### config.mk
export PLATFORM = asap7
export DESIGN_NAME = tick_gen
export DESIGN_NICKNAME = d
export VERILOG_FILES = /design/src/rtl/tick_gen_pkg.sv /design/src/rtl/tick_gen_cnt.sv /design/src/rtl/tick_gen.sv
export SDC_FILE = /design/constraint.sdc
export NUM_CORES = 1
export LEC_CHECK = 0
export BUFFER_PORTS_ARGS = -buffer_cell BUFx3_ASAP7_75t_R
export CAP_MARGIN = 15
export CORE_AREA = 1 1 10.8 14.9
export CORNER = TC
export CTS_BUF_LIST = BUFx4_ASAP7_75t_R BUFx8_ASAP7_75t_R
export DETAILED_ROUTE_END_ITERATION = 8
export DIE_AREA = 0 0 11.8 15.9
export GPL_TIMING_DRIVEN = 0
export MAX_ROUTING_LAYER = M5
export PLACE_DENSITY = 0.73
export RECOVER_POWER = 25
export SLEW_MARGIN = 30
export SYNTH_ARGS = -nofsm -noshare
export SYNTH_HDL_FRONTEND = slang
export SYNTH_SLANG_ARGS = --single-unit
export TNS_END_PERCENT = 5
### constraint.sdc
# times in ps, capacitances in fF
create_clock -name clk -period 810 [get_ports clk]
set_input_delay 162 -clock clk [delete_from_list [all_inputs] [get_ports clk]]
set_output_delay 162 -clock clk [all_outputs]
set_load 10 [all_outputs]
### src/rtl/tick_gen_pkg.sv
// Shared types and parameter defaults for the tick generator.
package tick_gen_pkg;

    typedef enum logic [1:0] {
        IDLE   = 2'd0,
        RUN    = 2'd1,
        RELOAD = 2'd2
    } state_t;

    localparam int unsigned TICK_GEN_DIV_W       = 16;
    localparam int unsigned TICK_GEN_DEFAULT_DIV = 4;

endpackage

### src/rtl/tick_gen_cnt.sv
// Loadable down-counter; tc flags a count of zero.
module tick_gen_cnt #(
    parameter int unsigned W = 16
) (
    input  logic         clk,
    input  logic         rst_n,
    input  logic         load,
    input  logic [W-1:0] load_val,
    input  logic         clr,
    input  logic         dec,
    output logic         tc
);

    logic [W-1:0] count;

    always_ff @(posedge clk) begin
        if (!rst_n) begin
            count <= '0;
        end else if (load) begin
            count <= load_val;
        end else if (clr) begin
            count <= '0;
        end else if (dec && (count != '0)) begin
            count <= count - W'(1);
        end
    end

    assign tc = (count == '0);

endmodule

### src/rtl/tick_gen.sv
// Programmable tick generator with deferred ratio reload.
// Define TICK_GEN_CNT_EN to build in the 32-bit tick counter.
module tick_gen
    import tick_gen_pkg::*;
#(
    parameter int unsigned DIV_W       = TICK_GEN_DIV_W,
    parameter int unsigned DEFAULT_DIV = TICK_GEN_DEFAULT_DIV
) (
    input  logic             clk,
    input  logic             rst_n,
    input  logic             en,
    input  logic [DIV_W-1:0] div_val,
    input  logic             div_load,
    output logic             div_ack,
    output logic             busy,
    output logic             tick,
    output logic             phase,
    output logic [31:0]      tick_cnt
);

    state_t           state_q, state_d;
    logic [DIV_W-1:0] div_cur_q, div_cur_d;
    logic [DIV_W-1:0] div_pend_q, div_pend_d;
    logic             tick_q, tick_d;
    logic             phase_q, phase_d;
    logic             ack_q, ack_d;
    logic             cnt_load, cnt_clr, cnt_dec, cnt_tc;
    logic [DIV_W-1:0] cnt_load_val;

    // Counter preload for a ratio; a ratio of 0 behaves as 1.
    function automatic logic [DIV_W-1:0] reload_of(input logic [DIV_W-1:0] n);
        return (n == '0) ? '0 : n - DIV_W'(1);
    endfunction

    tick_gen_cnt #(
        .W(DIV_W)
    ) u_cnt (
        .clk      (clk),
        .rst_n    (rst_n),
        .load     (cnt_load),
        .load_val (cnt_load_val),
        .clr      (cnt_clr),
        .dec      (cnt_dec),
        .tc       (cnt_tc)
    );

    always_ff @(posedge clk) begin
        if (!rst_n) begin
            state_q    <= IDLE;
            div_cur_q  <= DIV_W'(DEFAULT_DIV);
            div_pend_q <= '0;
            tick_q     <= 1'b0;
            phase_q    <= 1'b0;
            ack_q      <= 1'b0;
        end else begin
            state_q    <= state_d;
            div_cur_q  <= div_cur_d;
            div_pend_q <= div_pend_d;
            tick_q     <= tick_d;
            phase_q    <= phase_d;
            ack_q      <= ack_d;
        end
    end

    always_comb begin
        state_d      = state_q;
        div_cur_d    = div_cur_q;
        div_pend_d   = div_pend_q;
        tick_d       = 1'b0;
        phase_d      = phase_q;
        ack_d        = 1'b0;
        cnt_load     = 1'b0;
        cnt_clr      = 1'b0;
        cnt_dec      = 1'b0;
        cnt_load_val = reload_of(div_cur_q);

        case (state_q)
            IDLE: begin
                phase_d = 1'b0;
                if (div_load) begin
                    div_cur_d = div_val;
                    ack_d     = 1'b1;
                end
                if (en) begin
                    state_d      = RUN;
                    cnt_load     = 1'b1;
                    cnt_load_val = reload_of(div_load ? div_val : div_cur_q);
                end
            end
            RUN, RELOAD: begin
                if (!en) begin
                    // Leaving RUN/RELOAD: any outstanding ratio is applied now.
                    state_d = IDLE;
                    cnt_clr = 1'b1;
                    phase_d = 1'b0;
                    if (div_load) begin
                        div_cur_d = div_val;
                        ack_d     = 1'b1;
                    end else if (state_q == RELOAD) begin
                        div_cur_d = div_pend_q;
                        ack_d     = 1'b1;
                    end
                end else begin
                    if (cnt_tc) begin
                        tick_d   = 1'b1;
                        phase_d  = ~phase_q;
                        cnt_load = 1'b1;
                        if (state_q == RELOAD) begin
                            div_cur_d    = div_pend_q;
                            cnt_load_val = reload_of(div_pend_q);
                            ack_d        = 1'b1;
                            state_d      = RUN;
                        end
                    end else begin
                        cnt_dec = 1'b1;
                    end
                    // A load on the terminal count queues behind the one just applied.
                    if (div_load) begin
                        div_pend_d = div_val;
                        state_d    = RELOAD;
                    end
                end
            end
            default: begin
                state_d = IDLE;
            end
        endcase
    end

    assign tick    = tick_q;
    assign phase   = phase_q;
    assign div_ack = ack_q;
    assign busy    = (state_q == RELOAD);

`ifdef TICK_GEN_CNT_EN
    logic [31:0] tick_cnt_q;

    always_ff @(posedge clk) begin
        if (!rst_n) begin
            tick_cnt_q <= '0;
        end else if (tick_d) begin
            tick_cnt_q <= tick_cnt_q + 32'd1;
        end
    end

    assign tick_cnt = tick_cnt_q;
`else
    assign tick_cnt = '0;
`endif

endmodule
==> flow_summary.yaml, run 1 <==
setup_path:
  setup.worst_path.start: "state_q[1]"
  worstSetupEndpoint: "busy"
  critPathLaunchType: "flop"
  rr_worst_depth: 9
  worst-path-max-fanout: 10
  worst-endpoint-required_ps: 648
  timing.critical_path.to_type: "primary output"
  reg2reg_from: "u_cnt.count[1]"
  critPathArrivalTime_ps: 367
  timing.rr.end: "phase"
  timing_worst_setup_path_type: "flop to primary output"
  reg2reg_setup_slack_ps: 371
clock_network:
  cts_buf_count: 5
  cts_h_tree_lvls: 2
  clk_latency_ps: 62
  tritoncts_num_sinks: 53
  post-cts-setup-buffer-count: 0
  tritoncts: "built"
  max-clock-path-buffers: 2
  post_cts.resized_instances: 0
  clkSlewWorstSetupHoldPaths_ps: 30
  hold_buffers: 0
  cts_root_buf: "BUFx4"
sta:
  final.min_clock_period_ps: 528.8
  timing_worst_slew_pin_value_ps: 99.81
  skew_ps: 5.688
  setup_repair_after_global_routing_missed_its_margin: "no"
  setup_ws_ps: 281.2
  finalHoldViolations: 0
  drv_slew: 0
  finalSetupViolCount: 0
  worst_hold_slack_ps: 76.25
  slew_headroom: 0.6881
  max_clock_freq_mhz: 1891
  tns_ps: 0
  final_min_period_over_clock_period: 0.6528
route:
  via_count: 5701
  detail_route.vias_per_cell: 7.683
  detail_route.iter0.violations: 215
  drt-total-wl_um: 1835
  drtAntennaViolNets: 0
  post_drt_wl_per_cell_um: 2.473
  drc: 0
  drt-pass1-iter-count: 4
synth:
  avgSynthCellArea_um2: 0.1177
  sequential_to_total_area_share_from_yosys_stat: 0.2259
  synth-async-reset-ratio: 0
  postSynthCellCount: 581
  synth_ff_type: "DFFHQNx1"
  yosys_warnings: 1
  synth.distinct_cells: 33
  syn_area_um2: 68.41
  synthesis_stage_register_bit_count: 53
layout:
  layout.cells.most_common: "BUFx2"
  layout.filler_cells: 767
  finish.cell_count_without_fillers: 742
  layout.cell_area.non_filler_um2: 75.26
  diodes_inserted: 0
  fraction_of_layout_instances_using_a_drive_strength_above_1: 0.4344
  layout_common_cells: "BUFx2 (70), NAND2x1 (62), DFFHQNx1 (53)"
  syn2layout_area_growth_pct: 10.02
  nNetsFinal: 660
global_route:
  grtUsageTotal: 0.1526
  maximum_number_of_pins_on_one_net_before_global_route_repair: 16
  globalRouteOverflowTotal: 0
  first_global_vias: 5215
  global_route_wire_length_before_repair_um: 2726
power:
  powerDensity_mw_per_mm2: 3631
  p_leak_uw: 0.06574
  vdd.ir_drop.worst_uv: 1015
placed_design:
  placedCellCount: 735
  placed_area_um2: 74.58
  preCtsSetupSlack_ps: 314.8
  port-buffer-count: 21
  gp_routability_congestion: 0.6872
  dpl_hpwl_um: 1430
job:
  maxCapViolCount: 0
die:
  dieWidth_um: 11.80
  core-area_um2: 134.6
  floorplan.initialDensity: 0.5083
  die-area_um2: 187.6
  core.rowCount: 51
  fp.dieH_um: 15.90
  io-pin-count: 56
status:
  outcome: "completed"
min_path:
  hp-start: "div_cur_q[2]"
  holdCritPathClass: "flop to flop"
==> synthesized netlist by cell type (all sizes together) (11+ instances only) <==
cell,number,area [um2]
AO222,11,1.925
DFFHQN,53,15.45
NOR2,15,1.312
OA211,46,5.365
AND2,28,2.449
BUF,76,6.065
AO21,40,3.499
OR2,17,1.487
OR3,18,1.575
OAI21,16,1.866
INV,29,1.341
AND4,15,1.531
AND3,25,2.187
NAND2,62,5.424
AO32,22,2.566
XNOR2,34,5.453
OA21,32,3.266
==> cells by family (layout without fill, tap and decap cells) <==
family / after synthesis / after routing / share of synthesized area
buf+inv: 105 / 133 / 0.1083
other cells: 1 / 32 / 0.0006394
fa+ha+maj: 1 / 1 / 0.001918
simple gates: 188 / 188 / 0.2489
flops: 53 / 53 / 0.2259
xor+xnor: 37 / 37 / 0.08674
compound gates: 196 / 196 / 0.3276
==> how the worst min path moves through the flow <==
stage / depth (start not counted) / endpoint
2_1_floorplan: 2 / div_cur_q[2]
3_3_place_gp: 2 / div_cur_q[2]
3_5_place_dp: 2 / div_cur_q[2]
4_1_cts: 2 / div_cur_q[2]
5_1_grt: 2 / phase
6_report: 2 / div_cur_q[2]
==> report_power, final <==
part | internal (uW) | switching, uW | total [uW] | leakage (uW)
sequential | 88.1 | 8.46 | 96.6 | 0.0119
clock | 16.1 | 26.0 | 42.1 | 0.000938
combinational | 66.7 | 67.9 | 135 | 0.0529
==> state kept, by name (all words and copies together), names as in the netlist <==
signal / cells
state_q: 2
div_ack: 1
div_pend_q: 16
phase: 1
tick: 1
u_cnt.count: 16
div_cur_q: 16
==> through the flow <==
stage	total power (uW)	util
after floorplan	216.4	-
after global placement	231.3	0.5541
after detailed placement	232.7	0.5541
after CTS	272.6	0.5599
after global routing	280.0	0.5592
final	273.3	0.5592
==> metal layers <==
layer / track usage / part of all wire / wire [um]
M7: - / 0 / 0
M3: 0.2681 / 0.53 / 977
M6: - / 0 / 0
M2: 0.2342 / 0.34 / 624
M5: 0.04033 / 0.050 / 91
M4: 0.01951 / 0.077 / 142
==> cell type report <==
cell class,instances,area (um2),area share
Timing Repair Buffer,21,1.837,0.02441
Clock buffer,6,0.6853,0.009105
Multi-Input combinational cell,422,45.50,0.6046
Inverter,29,1.341,0.01782
Buffer,76,5.978,0.07943
Tap cell,102,2.974,0.03952
Clock inverter,1,0.08748,0.001162
Tie cell,32,1.400,0.01860
Sequential cell,53,15.45,0.2053
==> worst max-delay path, cell delays in order, from the launching register on <==
cell	delay, ps
DFFHQNx1	54
BUFx2	32
INVx1	17
NAND2x1	39
INVx1	24
BUFx2	44
BUFx2	51
BUFx3	42
Note: power is estimated with default switching activity, not from simulation.
==> run 2: changes to the inputs <==
==> constraint.sdc (replaced) <==
# times in ps, capacitances in fF
create_clock -name clk -period 510 [get_ports clk]
set_input_delay 102 -clock clk [delete_from_list [all_inputs] [get_ports clk]]
set_output_delay 102 -clock clk [all_outputs]
set_load 10 [all_outputs]
==> flow_summary.yaml, run 2 (synthesized netlist as in run 1, its figures left out) <==
layout:
  layout.cells.most_common: "BUFx2"
  diodes_inserted: 0
  reg.largest.list: "div_cur_q x16, div_pend_q x16, u_cnt.count x16"
  syn2layout_area_growth_pct: 10.06
  nNetsFinal: 660
  layout.filler_cells: 767
  fraction_of_layout_instances_using_a_drive_strength_above_1: 0.4344
  layout_common_cells: "BUFx2 (72), NAND2x1 (62), DFFHQNx1 (53)"
setup_path:
  critical_path.n_buffers_inverters: 6
  critPathArrivalTime_ps: 367
  cpLargestDelayFamily: "buffers and inverters"
  timing.critical_path.to_type: "primary output"
  crit_path_frequent_cell: "BUFx2"
  worst-endpoint-required_ps: 408
  critPathMaxStageDelay_ps: 54
  worst_path_max_delay_cell: "DFFHQNx1"
  reg2reg_setup_slack_ps: 71
  critical_path.cell_chain: "BUFx2, INVx1, NAND2x1, INVx1, BUFx2, BUFx2, BUFx3"
  worst-path-max-fanout: 10
  timing_worst_setup_path_type: "flop to primary output"
  critPathLaunchType: "flop"
clock_network:
  post-cts-setup-buffer-count: 0
  hold_buffers: 0
  clkSlewWorstSetupHoldPaths_ps: 33
  tritoncts: "built"
  post_cts.resized_instances: 0
  clk_latency_ps: 62
  max-clock-path-buffers: 2
  cts_h_tree_lvls: 2
  cts_root_buf: "BUFx4"
  tritoncts_num_sinks: 53
  cts_buf_count: 5
global_route:
  maximum_number_of_pins_on_one_net_before_global_route_repair: 16
  grtUsageTotal: 0.1526
  first_global_vias: 5215
  globalRouteOverflowTotal: 0
  global_route_wire_length_before_repair_um: 2726
die:
  io-pin-count: 56
  floorplan.initialDensity: 0.5083
  core.rowCount: 51
  dieWidth_um: 11.80
  core-area_um2: 134.6
  die-area_um2: 187.6
  fp.dieH_um: 15.90
sta:
  tns_ps: 0
  slew_headroom: 0.6898
  finalSetupViolCount: 0
  skew_ps: 5.090
  timing_worst_slew_pin_value_ps: 99.26
  finalHoldViolations: 0
  final_min_period_over_clock_period: 0.9194
  final.min_clock_period_ps: 468.9
  drv_slew: 0
  setup_repair_after_global_routing_missed_its_margin: "no"
  max_clock_freq_mhz: 2133
power:
  p_leak_uw: 0.06570
  power_uw: 433.9
  vdd.ir_drop.worst_uv: 1610
  powerDensity_mw_per_mm2: 5763
status:
  outcome: "completed"
job:
  maxCapViolCount: 0
route:
  m2_wirelength_um: 618
  via_count: 5655
  post_drt_wl_per_cell_um: 2.470
  drt-total-wl_um: 1833
  drt-pass1-iter-count: 4
  drtAntennaViolNets: 0
  detail_route.vias_per_cell: 7.621
  drc: 0
  detail_route.iter0.violations: 231
  top_layer_used: "M5"
  total_length_of_routed_m4_wires_um: 150
  routed_wire_length_on_m3_um: 974
min_path:
  holdCritPathClass: "primary input to flop"
placed_design:
  dpl_hpwl_um: 1430
  gp_routability_congestion: 0.6872
  port-buffer-count: 21
run 2: worst reg2reg max path, stage delays in order, from the launching register on:
cell,delay [ps]
DFFHQNx1,75
AND3x1,49
AND4x1,52
AND2x2,27
BUFx2,35
OA21x2,35
OAI22x1,37
INVx1,64
AND3x1,35
OA21x2,22
run 2: final cells by class:
type                       instances  area, um2  share of cell area
sequential                        53      15.45              0.2053
tie                               32      1.400             0.01859
timing repair buffer              21      1.793             0.02382
tap                              102      2.974             0.03950
buffer                            76      6.051             0.08036
clock inverter                     1    0.08748            0.001162
clock buffer                       6     0.6853            0.009101
inverter                          29      1.341             0.01782
multi-input combinational        422      45.50              0.6044
run 2: final timing paths:
check                 start        endpoint  depth (start not counted)
max              state_q[1]            busy                          7
min             div_val[14]  div_pend_q[14]                          2
max reg2reg  u_cnt.count[1]           phase                          9
min reg2reg    div_cur_q[2]    div_cur_q[2]                          2
run 2: power by group:
part | internal, uW | switching (uW)
combinational | 106 | 108
clock | 25.5 | 41.3
sequential | 140 | 13.4
run 2: metrics by stage:
step	cells	cell area, um2	setup slack, ps	util	hold WS (ps)
floorplan	612	69.77	107.5	-	71.72
global placement	735	74.58	76.09	0.5541	76.21
detailed placement	735	74.58	74.79	0.5541	75.90
CTS	742	75.35	44.07	0.5599	68.54
global route	742	75.29	31.83	0.5594	65.81
finish	742	75.29	41.13	0.5594	67.80
run 2: routing by layer:
| metal | track usage | up-vias |
|---|---|---|
| M1 | - | 2161 |
| M6 | - | 0 |
| M3 | 0.2681 | 376 |
| M2 | 0.2342 | 3048 |
| M5 | 0.04033 | 0 |
| M4 | 0.01951 | 70 |
| M7 | - | - |
